===== src/rtl/mips_muldiv_unit_if.sv =====
// Handshake and data bus between the pipeline and the multiply/divide unit.
// The pipeline drives requests and direct HI/LO writes; the unit returns status and HI/LO.
interface mips_muldiv_unit_if #(
  parameter int DATA_WIDTH = 32
);
  logic                  start;
  logic [1:0]            op;
  logic [DATA_WIDTH-1:0] A;
  logic [DATA_WIDTH-1:0] B;
  logic                  mthi;
  logic                  mtlo;
  logic [DATA_WIDTH-1:0] wdata;
  logic                  busy;
  logic                  done;
  logic [DATA_WIDTH-1:0] hi;
  logic [DATA_WIDTH-1:0] lo;
  logic                  div_by_zero;

  modport master (
    output start, op, A, B, mthi, mtlo, wdata,
    input  busy, done, hi, lo, div_by_zero
  );

  modport slave (
    input  start, op, A, B, mthi, mtlo, wdata,
    output busy, done, hi, lo, div_by_zero
  );
endinterface


===== src/rtl/mips_muldiv_unit.sv =====
// Iterative MIPS HI/LO unit: shift-add multiply and restoring divide on magnitudes,
// one bit per cycle, with a FIX cycle that applies signs before HI/LO are committed.
module mips_muldiv_unit #(
  parameter int DATA_WIDTH = 32
) (
  input logic               clk,
  input logic               reset,
  mips_muldiv_unit_if.slave bus
);
  localparam int W  = DATA_WIDTH;
  localparam int CW = $clog2(W) + 1;

  localparam logic [1:0] OP_MULT = 2'b01;
  localparam logic [1:0] OP_DIV  = 2'b11;

  typedef enum logic [1:0] {IDLE, RUN, FIX, DONE} state_t;

  state_t          r_state;
  logic [1:0]      r_op;
  logic [W-1:0]    r_a;
  logic [W-1:0]    r_mcand;
  logic [W-1:0]    r_upper;
  logic [W-1:0]    r_lower;
  logic [W-1:0]    r_hi;
  logic [W-1:0]    r_lo;
  logic            r_negA;
  logic            r_negB;
  logic            r_bzero;
  logic            r_busy;
  logic            r_done;
  logic            r_dbz;
  logic [CW-1:0]   r_count;

  logic            w_signed;
  logic [W-1:0]    w_magA;
  logic [W-1:0]    w_magB;
  logic [W:0]      w_mulSum;
  logic [W:0]      w_divShift;
  logic [W:0]      w_divDiff;
  logic [2*W-1:0]  w_prod;
  logic [W-1:0]    w_quo;
  logic [W-1:0]    w_rem;
  logic [W-1:0]    w_resHi;
  logic [W-1:0]    w_resLo;

  // op[0] marks the signed variants (MULT, DIV); the datapath only ever sees magnitudes.
  always_comb begin
    w_signed   = bus.op[0];
    w_magA     = (w_signed && bus.A[W-1]) ? -bus.A : bus.A;
    w_magB     = (w_signed && bus.B[W-1]) ? -bus.B : bus.B;
    w_mulSum   = {1'b0, r_upper} + (r_lower[0] ? {1'b0, r_mcand} : '0);
    w_divShift = {r_upper, r_lower[W-1]};
    w_divDiff  = w_divShift - {1'b0, r_mcand};

    w_prod = {r_upper, r_lower};
    if (r_op == OP_MULT && (r_negA ^ r_negB)) begin
      w_prod = -{r_upper, r_lower};
    end

    w_quo = r_lower;
    w_rem = r_upper;
    if (r_op == OP_DIV) begin
      if (r_negA ^ r_negB) w_quo = -r_lower;
      if (r_negA)          w_rem = -r_upper;
    end

    w_resHi = w_prod[2*W-1:W];
    w_resLo = w_prod[W-1:0];
    if (r_op[1]) begin
      w_resHi = r_bzero ? r_a : w_rem;
      w_resLo = r_bzero ? '1  : w_quo;
    end
  end

  // Multiply keeps the multiplier in r_lower and shifts the product in from the top;
  // divide shifts the dividend out of r_lower while quotient bits fill in from below.
  always_ff @(posedge clk) begin
    if (!reset) begin
      r_state <= IDLE;
      r_op    <= '0;
      r_a     <= '0;
      r_mcand <= '0;
      r_upper <= '0;
      r_lower <= '0;
      r_hi    <= '0;
      r_lo    <= '0;
      r_negA  <= 1'b0;
      r_negB  <= 1'b0;
      r_bzero <= 1'b0;
      r_busy  <= 1'b0;
      r_done  <= 1'b0;
      r_dbz   <= 1'b0;
      r_count <= '0;
    end else begin
      case (r_state)
        IDLE, DONE: begin
          r_done <= 1'b0;
          if (bus.start) begin
            r_state <= RUN;
            r_busy  <= 1'b1;
            r_dbz   <= 1'b0;
            r_count <= '0;
            r_op    <= bus.op;
            r_a     <= bus.A;
            r_negA  <= w_signed && bus.A[W-1];
            r_negB  <= w_signed && bus.B[W-1];
            r_bzero <= (bus.B == '0);
            r_upper <= '0;
            r_lower <= bus.op[1] ? w_magA : w_magB;
            r_mcand <= bus.op[1] ? w_magB : w_magA;
          end else begin
            r_state <= IDLE;
            if (bus.mthi) r_hi <= bus.wdata;
            if (bus.mtlo) r_lo <= bus.wdata;
          end
        end
        RUN: begin
          if (r_op[1]) begin
            if (!w_divDiff[W]) begin
              r_upper <= w_divDiff[W-1:0];
              r_lower <= {r_lower[W-2:0], 1'b1};
            end else begin
              r_upper <= w_divShift[W-1:0];
              r_lower <= {r_lower[W-2:0], 1'b0};
            end
          end else begin
            r_upper <= w_mulSum[W:1];
            r_lower <= {w_mulSum[0], r_lower[W-1:1]};
          end
          r_count <= r_count + CW'(1);
          if (r_count == CW'(W - 1)) r_state <= FIX;
        end
        FIX: begin
          r_hi    <= w_resHi;
          r_lo    <= w_resLo;
          r_dbz   <= r_op[1] && r_bzero;
          r_busy  <= 1'b0;
          r_done  <= 1'b1;
          r_count <= '0;
          r_state <= DONE;
        end
        default: r_state <= IDLE;
      endcase
    end
  end

  assign bus.busy        = r_busy;
  assign bus.done        = r_done;
  assign bus.hi          = r_hi;
  assign bus.lo          = r_lo;
  assign bus.div_by_zero = r_dbz;
endmodule


===== src/flat_wrapper.sv =====
// flat-port wrapper written by rule: the top's interface ports become plain ports
module mips_muldiv_unit_flat 
#(
  parameter int DATA_WIDTH = 32
)
  (clk, reset, bus_start, bus_op, bus_A, bus_B, bus_mthi, bus_mtlo, bus_wdata, bus_busy, bus_done, bus_hi, bus_lo, bus_div_by_zero);
  mips_muldiv_unit_if #(.DATA_WIDTH(DATA_WIDTH)) bus_i ();
  input logic clk;
  input logic reset;
  input wire logic [$bits(bus_i.start)-1:0] bus_start;
  input wire logic [$bits(bus_i.op)-1:0] bus_op;
  input wire logic [$bits(bus_i.A)-1:0] bus_A;
  input wire logic [$bits(bus_i.B)-1:0] bus_B;
  input wire logic [$bits(bus_i.mthi)-1:0] bus_mthi;
  input wire logic [$bits(bus_i.mtlo)-1:0] bus_mtlo;
  input wire logic [$bits(bus_i.wdata)-1:0] bus_wdata;
  output wire logic [$bits(bus_i.busy)-1:0] bus_busy;
  output wire logic [$bits(bus_i.done)-1:0] bus_done;
  output wire logic [$bits(bus_i.hi)-1:0] bus_hi;
  output wire logic [$bits(bus_i.lo)-1:0] bus_lo;
  output wire logic [$bits(bus_i.div_by_zero)-1:0] bus_div_by_zero;
  assign bus_i.start = bus_start;
  assign bus_i.op = bus_op;
  assign bus_i.A = bus_A;
  assign bus_i.B = bus_B;
  assign bus_i.mthi = bus_mthi;
  assign bus_i.mtlo = bus_mtlo;
  assign bus_i.wdata = bus_wdata;
  assign bus_busy = bus_i.busy;
  assign bus_done = bus_i.done;
  assign bus_hi = bus_i.hi;
  assign bus_lo = bus_i.lo;
  assign bus_div_by_zero = bus_i.div_by_zero;
  mips_muldiv_unit #(.DATA_WIDTH(DATA_WIDTH)) u_core (.clk(clk), .reset(reset), .bus(bus_i));
endmodule

===== config.mk =====
export PLATFORM = asap7
export DESIGN_NAME = mips_muldiv_unit_flat
export DESIGN_NICKNAME = d
export VERILOG_FILES = /design/src/rtl/mips_muldiv_unit_if.sv /design/src/rtl/mips_muldiv_unit.sv /design/src/flat_wrapper.sv
export SDC_FILE = /design/constraint.sdc
export NUM_CORES = 1
export LEC_CHECK = 0
export BUFFER_PORTS_ARGS = -buffer_cell BUFx2_ASAP7_75t_R
export CAP_MARGIN = 15
export CORE_AREA = 1.2 1.2 23.7 23.9
export CORNER = BC
export CTS_CLUSTER_DIAMETER = 20
export DETAILED_ROUTE_END_ITERATION = 10
export DIE_AREA = 0 0 24.9 25.1
export PLACE_DENSITY = 0.83
export SYNTH_ARGS = -nofsm -noshare
export SYNTH_HDL_FRONTEND = slang
export SYNTH_SLANG_ARGS = --single-unit

===== constraint.sdc =====
# times in ps, capacitances in fF
create_clock -name clk -period 610 [get_ports clk]
set_clock_uncertainty 5 [all_clocks]
set_input_delay 61 -clock clk [delete_from_list [all_inputs] [get_ports clk]]
set_output_delay 61 -clock clk [all_outputs]
set_load 2 [all_outputs]

==> impl_metrics.toml, run 1 <==
[status]
outcome = "complete, but fails checks"
violations = "slew limit"

[setup_path]
path_cells = "BUFx6f, OR5x1, AO33x2, OR3x1, OR2x2, OA211x2, OAI22x1, AO32x1, XOR2x2, AO211x2"
cp_max_fo = 89
critPathCaptureType = "flop"
reg2reg_slack_ps = 156
critical_path_arrival_ps = 510
cp_slowest_cell = "OR5x1"
crit_family = "compound AO/OA/AOI/OAI gates"
cp_num_buf_inv = 1
criticalPathCategory = "reg -> reg"
cp.required_ps = 666
critPathMaxStageDelay_ps = 70
cp-start-kind = "flop"

[global_route]
grt_use_total_pct = 16.6
use_m4_pct = 7.07
top_usage_layer = "M2"
grt-ovfl-total = 0
m3_usage_pct = 32.2
grt_pass1_vias = 22200
globalRoutem2Util_pct = 38.3
grt_start_max_net_pins = 90
grt_pass1_wl_um = 13100

[timing]
relSlewSlack_pct = -1.23
rsz0062_at_grt = "false"
setup_violations = 0
layout_min_cycle_time_ps = 454
final-hold-violation-count = 0
worst_pin_slew_ps = 324
timing.final.crit_share_pct = 74.5
tns_ps = 0
fmax_mhz = 2200
slew_violations = 14

[synthesis]
synthXorXnorAreaFrac_pct = 13.2
yosysSeqAreaShare_pct = 19.6
async_flop_share_pct = 0
syn-cell-area_um2 = 309
ys_ff_latch = 208
synth_compound_area_share_pct = 30.8
synth_fp_nets = 2778
synthAdderAreaFrac_pct = 1.75
yosys_warnings = 1
synth_comb_area_leader = "compound AO/OA/AOI/OAI gates"
ys_types = 46
syn_avg_cell_area_um2 = 0.116
ys.flop_type = "DFFHQNx1"
syn_inst = 2673
synthSimpleGateAreaFrac_pct = 26.6

[route]
drc_errors = 0
drt-initial-drc-count = 970
wl_m4_um = 1760
dr.pass1.iters = 5
ant_nets = 0
wl_um = 9150
dr_total_vias = 26700
dr_wl_m3_um = 4210
via_per_inst = 9.47
wl_per_cell_um = 3.25
wl_m2_um = 2850

[finish]
layout.core_utilization_pct = 63.0
mostFrequentLayoutCells = "AO21x1 (296), OA211x2 (219), XNOR2x2 (217), NAND2x1 (216), DFFHQNx1 (206)"
mostFrequentLayoutCell = "AO21x1"
finalNetCount = 2749
multi_input_area_um2 = 224
drive_gt1_share_pct = 41.1
antenna_cells = 0
fill_cells = 2548
regArea_um2 = 60.7
area_growth_pct = 2.46

[cts]
cts.repair.resized = 0
clk-insertion-delay-late_ps = 69
cts-root-buf = "BUFx8"
clock_path_buffers = 3
clk_pin_slew_ps = 17
cts_tree = "done"
h-tree-depth = 1
cts_setup_buffers = 0
numCtsBuffers = 14
cts.sinks = 208
hold_buffers = 0

[placement]
routabilityCongestion = 0.658
io_buffer_count = 169
dp_hpwl_um = 6880

[floorplan]
start_util_pct = 61.5
die_h_um = 25.1
dieArea_um2 = 625
die_w_um = 24.9
fp.coreArea_um2 = 502
io_pins = 170
rows = 83

[power_and_ir_drop]
p_leak_uw = 0.225
power_density_nw_per_um2 = 7580
ir_worst_vdd_mv = 2.95
total_power_uw = 2400

[job]
drv_cap = 0

[worst_hold_path]
hold_path_class = "in -> reg"
registers in the layout, indices dropped and copies added, names as in the netlist:
signal and flops:
u_core.r_count 6, u_core.bus.busy 1, u_core.r_mcand 32, u_core.bus.div_by_zero 1, u_core.r_upper 32, u_core.bus.lo 32, u_core.r_negA 1, u_core.bus.done 1
u_core.r_bzero 1, u_core.r_op 2, u_core.r_a 32, u_core.r_lower 32, u_core.bus.hi 32, u_core.r_negB 1, u_core.r_state 2
per-layer routing:
| metal | vias to the layer above | part of all wire [%] |
|---|---|---|
| M7 | - | 0 |
| M6 | 0 | 0.044 |
| M5 | 6 | 3.5 |
| M4 | 280 | 19 |
| M3 | 2876 | 46 |
| M2 | 14100 | 31 |
| M1 | 9412 | - |
cells in the mapped netlist (37+ instances only):
master    instances  share of area (%)
INVx1           177                2.5
OAI21x1          52                2.0
NOR2x1          100                2.8
AO32x1           58                2.2
BUFx2           219                5.2
OA211x2         219                8.3
NAND2x1         217                6.1
OA21x2           96                3.2
XOR2x2           37                1.9
OR3x1           135                3.8
AND4x1           39                1.3
AND2x2          173                4.9
DFFHQNx1        208                 20
MAJx2            38                1.6
AO21x1          296                8.4
AND3x1          105                3.0
XNOR2x2         217                 11
OR2x2            66                1.9
worst min-delay path, cell delays in order:
cell and delay [ps]:
BUFx2 13, OAI22x1 9, AOI21x1 7
worst paths after layout:
| check | from | cells after the start | endpoint |
|---|---|---|---|
| setup / recovery | u_core.r_lower[0] | 10 | u_core.r_upper[29] |
| hold / removal | bus_wdata[28] | 3 | u_core.bus.lo[28] |
| setup reg to reg | u_core.r_lower[0] | 10 | u_core.r_upper[29] |
| hold reg to reg | u_core.bus.div_by_zero | 2 | u_core.bus.div_by_zero |
final cells by class:
class / count / area share, %
well taps: 166 / 1.53
clock buffers: 19 / 1.64
repair buffers: 184 / 4.32
inverters: 179 / 2.49
flip-flops and latches: 208 / 19.2
multi-input cells: 2057 / 70.6
clock inverters: 4 / 0.203
report_power, final:
part	internal (uW)	total [uW]	switching [uW]
Clock	245	455	211
Combinational	605	1200	591
Sequential	620	747	127
cell families (layout without fill, tap and decap cells):
kind of cell,after synthesis,after routing
AND/OR/NAND/NOR,905,905
AO/OA/AOI/OAI,857,857
buffers and inverters,408,386
adder cells (fa/ha/maj),40,40
flip-flops,208,208
XOR/XNOR,255,255
per-stage QoR:
stage	hold slack (ps)	std cells	area [um2]	setup slack (ps)
global route	6.02	2817	317	173
CTS	6.43	2817	317	193
floorplan	38.9	2673	309	141
detailed placement	42.1	2794	311	192
global placement	41.3	2794	311	196
finish	6.44	2817	317	156
Power figures use the tool's default switching activity.
==> run 2: changes to the inputs <==
- clock period: 610 -> 450 ps (I/O delays scaled with it)
==> impl_metrics.toml, run 2 (synthesized netlist as in run 1, its figures left out) <==
[cts]
clk_pin_slew_ps = 16
cts-root-buf = "BUFx8"
cts.sinks = 208
h-tree-depth = 1
cts_setup_buffers = 0
clk-insertion-delay-late_ps = 66
numCtsBuffers = 14
clock_path_buffers = 3
cts_tree = "done"

[power_and_ir_drop]
ir_worst_vdd_mv = 3.70
p_leak_uw = 0.232
internal_power_uw = 1990
p_switching_uw = 1250
combPwrFrac_pct = 50.8
p_clk_share_pct = 18.6
power_density_nw_per_um2 = 10000
sw_frac_of_total_pct = 38.6
seqPwrFrac_pct = 30.5

[route]
wl_m2_um = 2900
dr_wl_m3_um = 4200
dr_total_vias = 27100
wl_per_cell_um = 3.17
drt-initial-drc-count = 817
drc_errors = 0
ant_nets = 0
wl_m4_um = 1760
via_per_inst = 9.36
wl_um = 9150
dr.pass1.iters = 4

[timing]
fmax_mhz = 2570
tns_ps = 0
setup_violations = 0
layout_min_cycle_time_ps = 389
final-hold-violation-count = 0
relSlewSlack_pct = 37.0
slew_violations = 0
rsz0062_at_grt = "false"
timing.final.crit_share_pct = 86.5
whs_ps = 2.70
worst_pin_slew_ps = 202

[setup_path]
criticalPathCategory = "reg -> reg"
critPathMaxStageDelay_ps = 71
cp-start-kind = "flop"
crit_family = "compound AO/OA/AOI/OAI gates"
path_cells = "INVx1, MAJx2, OA211x2, OAI21x1, AOI21x1, OA31x2, XNOR2x2, BUFx6f, AND2x2, OR3x1, AO32x1"
cp_max_fo = 24
cp.required_ps = 505
critPathCaptureType = "flop"
critical_path_arrival_ps = 444
cp_num_buf_inv = 2
cp_slowest_cell = "DFFHQNx1"

[floorplan]
fp.coreArea_um2 = 502
dieArea_um2 = 625
start_util_pct = 61.5
io_pins = 170
die_w_um = 24.9
die_h_um = 25.1
rows = 83

[finish]
mostFrequentLayoutCells = "AO21x1 (296), OA211x2 (219), XNOR2x2 (217), NAND2x1 (216), DFFHQNx1 (206)"
finalNetCount = 2821
antenna_cells = 0
area_growth_pct = 4.43
drive_gt1_share_pct = 42.7
mostFrequentLayoutCell = "AO21x1"

[status]
outcome = "completed"

[global_route]
grt_start_max_net_pins = 77
grt_pass1_vias = 22800
grt_pass1_wl_um = 13300
grt_use_total_pct = 16.7
grt-ovfl-total = 0

[placement]
io_buffer_count = 169
dp_hpwl_um = 7000
routabilityCongestion = 0.634

[job]
drv_cap = 0

[worst_hold_path]
hold_path_class = "in -> reg"
[run 2: cell count changes in the layout (fill, tap and decap cells not counted)]
| cell | before | now |
|---|---|---|
| CKINVDCx12 | 1 | 0 |
| INVx6 | 1 | 2 |
| INVx3 | 2 | 0 |
| BUFx6f | 1 | 6 |
| BUFx2 | 171 | 198 |
| BUFx3 | 14 | 54 |
| INVx5 | 0 | 1 |
| BUFx12 | 1 | 0 |
| CKINVDCx8 | 0 | 1 |
| BUFx4f | 0 | 1 |
[run 2: cell type report]
cell class	count	area, um2
clock buffer	19	5.07
tap	166	4.84
fill	2539	180
sequential	208	60.7
clock inverter	4	0.656
timing repair buffer	256	19.9
multi-input combinational	2057	224
inverter	179	7.87
[run 2: final timing paths]
check                         start                 to  slack, ps  cells after the start
setup / recovery  u_core.r_upper[1]  u_core.r_upper[3]         61                     11
hold / removal            bus_A[15]     u_core.r_a[15]          3                      2
setup reg to reg  u_core.r_upper[1]  u_core.r_upper[3]         61                     11
hold reg to reg   u_core.bus.lo[28]  u_core.bus.lo[28]         42                      2
[run 2: repair_timing]
item / CTS / global route
hold buffers: 27 / 0
endpoints found under the hold margin: 27 / 0
gates resized for setup: 0 / 0
[run 2: through the flow]
| step | std cells | power, uW | setup WS (ps) | util, % | cell area (um2) |
|---|---|---|---|---|---|
| final | 2889 | 3240 | 60.9 | 64.2 | 323 |
| after global routing | 2889 | 3290 | 54.6 | 64.2 | 323 |
| after CTS | 2889 | 3190 | 69.2 | 64.2 | 323 |
| after detailed placement | 2839 | 2610 | 68.4 | 62.7 | 315 |
| after global placement | 2839 | 2590 | 72.7 | 62.7 | 315 |
| after floorplan | 2673 | 2380 | 4.61 | - | 309 |
[run 2: power by group through the flow]
stage                     combinational (uW)  clock [uW]  sequential, uW
final                                   1650         603             988
after CTS                               1610         600             983
after global routing                    1680         619             990
after floorplan                         1450           0             926
after detailed placement                1600           0            1000
after global placement                  1590           0            1000
[run 2: layer usage]
metal / part of all wire (%) / track usage (%)
M4: 19 / 8.00
M3: 46 / 32.2
M6: 0 / 0
M2: 32 / 38.3
M7: 0 / 0
M5: 3.2 / 3.36
==> run 3: changes to the inputs <==
- ABC_AREA: not set -> 1
- CORE_AREA: 1.2 1.2 23.7 23.9 -> 1.2 1.2 24.5 24.7
- DIE_AREA: 0 0 24.9 25.1 -> 0 0 25.7 25.9
- PLACE_DENSITY: 0.83 -> 0.84
==> impl_metrics.toml, run 3 <==
[status]
outcome = "completed"

[setup_path]
cp_max_fo = 25
crit_start = "u_core.r_lower[31]"
critPathCaptureType = "flop"
criticalPathCategory = "reg -> reg"
crit_path_end = "u_core.r_upper[13]"
crit_cells = 15
r2r-start = "u_core.r_lower[31]"
cpMostUsedCell = "NAND2x1"
cp_num_buf_inv = 2
path_cells = "NAND2x1, INVx1, FAx1, NAND2x1, AOI21x1, NAND2x1, AOI21x1, OAI21x1, NAND2x1, XOR2x2, BUFx6f, OAI21x1, NOR2x1, OAI21x1, AOI21x1"
timing.rr.end = "u_core.r_upper[13]"
rr_worst_depth = 15
critPathMaxStageDelay_ps = 65
reg2reg_slack_ps = 66
cp_slowest_cell = "XOR2x2"
critical_path_arrival_ps = 429
cp.required_ps = 496
cp-start-kind = "flop"
crit_family = "simple AND/OR/NAND/NOR gates"

[power_and_ir_drop]
power_density_nw_per_um2 = 9680
ir_worst_vdd_mv = 5.34
seqPwrFrac_pct = 28.1
sw_frac_of_total_pct = 44.2
p_leak_uw = 0.236
combPwrFrac_pct = 53.5
internal_power_uw = 1890
p_clk_share_pct = 18.5
p_switching_uw = 1500

[timing]
final-hold-violation-count = 0
rsz0062_at_grt = "false"
setup_violations = 0
layout_min_cycle_time_ps = 384
worst_pin_slew_ps = 269
whs_ps = 0.866
slew_violations = 0
fmax_mhz = 2610
tns_ps = 0
finalWorstSetupSlack_ps = 66.2
relSlewSlack_pct = 16.0
timing.final.crit_share_pct = 85.3

[synthesis]
synth.most_common_cell = "INVx1"
synth_fp_nets = 3204
ys_types = 48
yosysSeqAreaShare_pct = 17.9
yosys_warnings = 1
synth_commonest_cells = "INVx1 (377), AOI21x1 (314), NAND2x1 (310)"
async_flop_share_pct = 0
synth_top_cell_area_share_pct = 17.9
ys_ff_latch = 208
synth_top_area_cell = "DFFHQNx1"
synth_area_leaders = "DFFHQNx1 (18%), AOI21x1 (11%), OAI21x1 (9.0%), NAND2x1 (8.0%), NOR2x1 (7.7%)"
syn-cell-area_um2 = 339
syn_avg_cell_area_um2 = 0.109
syn_inst = 3099
ys.flop_type = "DFFHQNx1"

[placement]
dp_hpwl_um = 8000
routabilityCongestion = 0.676
dp.cells = 3282
io_buffer_count = 169
place_ws_ps = 89.9

[global_route]
grt_use_total_pct = 17.1
grt_start_max_net_pins = 83
grt_pass1_wl_um = 14400
grt-ovfl-total = 0
grt_pass1_vias = 25000

[cts]
cts_tree = "done"
clock_path_buffers = 3
cts.sinks = 208
clk_pin_slew_ps = 19
h-tree-depth = 1
clk-insertion-delay-late_ps = 66
cts.repair.resized = 0
numCtsBuffers = 14
cts-root-buf = "BUFx8"

[route]
dr.pass1.iters = 4
wl_um = 9820
wl_per_cell_um = 2.96
ant_nets = 0
dr_total_vias = 28300
drt-initial-drc-count = 744
via_per_inst = 8.54
drc_errors = 0

[finish]
layout.core_utilization_pct = 65.0
antenna_cells = 0
mostFrequentLayoutCells = "INVx1 (373), AOI21x1 (314), NAND2x1 (310), NOR2x1 (298), AO21x1 (287)"
mostFrequentLayoutCell = "INVx1"
finalNetCount = 3244
layout.cells.non_filler = 3319
area_growth_pct = 3.47
drive_gt1_share_pct = 25.4

[floorplan]
io_pins = 170
dieArea_um2 = 666
rows = 86
fp.coreArea_um2 = 539
die_w_um = 25.7
die_h_um = 25.9
start_util_pct = 62.8

[job]
drv_cap = 0

[worst_hold_path]
hold_path_class = "in -> reg"
-- run 3: changes by cell type after synthesis, moves of 39 or more --
cell and delta:
AOI21x1 +289, OA211x2 -202, AND2x2 -39, OAI21x1 +210, OR2x2 -53, XNOR2x2 -179, AO32x1 -56, NOR2x1 +199
XOR2x2 +74, OR3x1 -119, INVx1 +200, OA21x2 +87, NAND2x1 +93, BUFx2 -85
-- run 3: power groups by stage --
stage | Clock [uW] | Combinational [uW] | Sequential, uW
2_1_floorplan | 0 | 1590 | 917
3_3_place_gp | 0 | 1760 | 969
3_5_place_dp | 0 | 1770 | 971
4_1_cts | 620 | 1780 | 948
5_1_grt | 639 | 1860 | 954
6_report | 626 | 1810 | 952
-- run 3: worst register-to-register path, delay by kind of cell, from the launching register on --
family	cells	stage delay [ps]
simple gates	5	80
buf+inv	2	56
fa+ha+maj	1	26
flops	1	56
compound gates	6	80
xor+xnor	1	65
-- run 3: per-layer routing --
metal	vias to the layer above	track usage, %	routed length, um
M1	10300	-	-
M2	15000	37.8	3060
M3	2749	33.9	4600
M4	319	6.78	1680
M5	12	4.99	476
M6	4	0	4
M7	-	0	1
-- run 3: metrics by stage --
stage / total power (uW) / instance area [um2]
after detailed placement: 2740 / 343
after global placement: 2730 / 343
after CTS: 3350 / 350
final: 3390 / 351
after floorplan: 2510 / 339
after global routing: 3450 / 351
-- run 3: logic make-up (layout without fill, tap and decap cells) --
family / after synthesis / count (layout) / share of synthesized area, %
compound gates: 1133 / 1133 / 36.5
xor+xnor: 156 / 156 / 7.41
simple gates: 1022 / 1022 / 28.1
fa+ha+maj: 6 / 6 / 0.275
flops: 208 / 208 / 17.9
buf+inv: 574 / 622 / 9.81
-- run 3: worst min-delay path by stage --
stage                               from             end  slack, ps  cells past startpoint
after global routing           bus_A[20]  u_core.r_a[20]        0.2                      2
after floorplan           u_core.r_a[19]  u_core.r_a[19]         29                      1
after detailed placement  u_core.r_a[19]  u_core.r_a[19]         31                      1
after CTS                       bus_A[9]   u_core.r_a[9]        0.4                      2
after global placement    u_core.r_a[19]  u_core.r_a[19]         31                      1
final                          bus_A[20]  u_core.r_a[20]        0.9                      2
-- run 3: area by class of cell --
cell class	count	area (um2)
clock buffer	17	4.88
clock inverter	7	1.31
fill	2770	189
inverter	389	17.4
multi-input combinational	2317	245
sequential	208	60.7
tap	172	5.02
timing repair buffer	209	16.3
-- run 3: repair_timing --
item | 4_1_cts | 5_1_grt
setup buffers | 0 | 0
hold buffers | 9 | 3
setup endpoints to repair | 0 | 0
hold endpoints to repair | 9 | 3
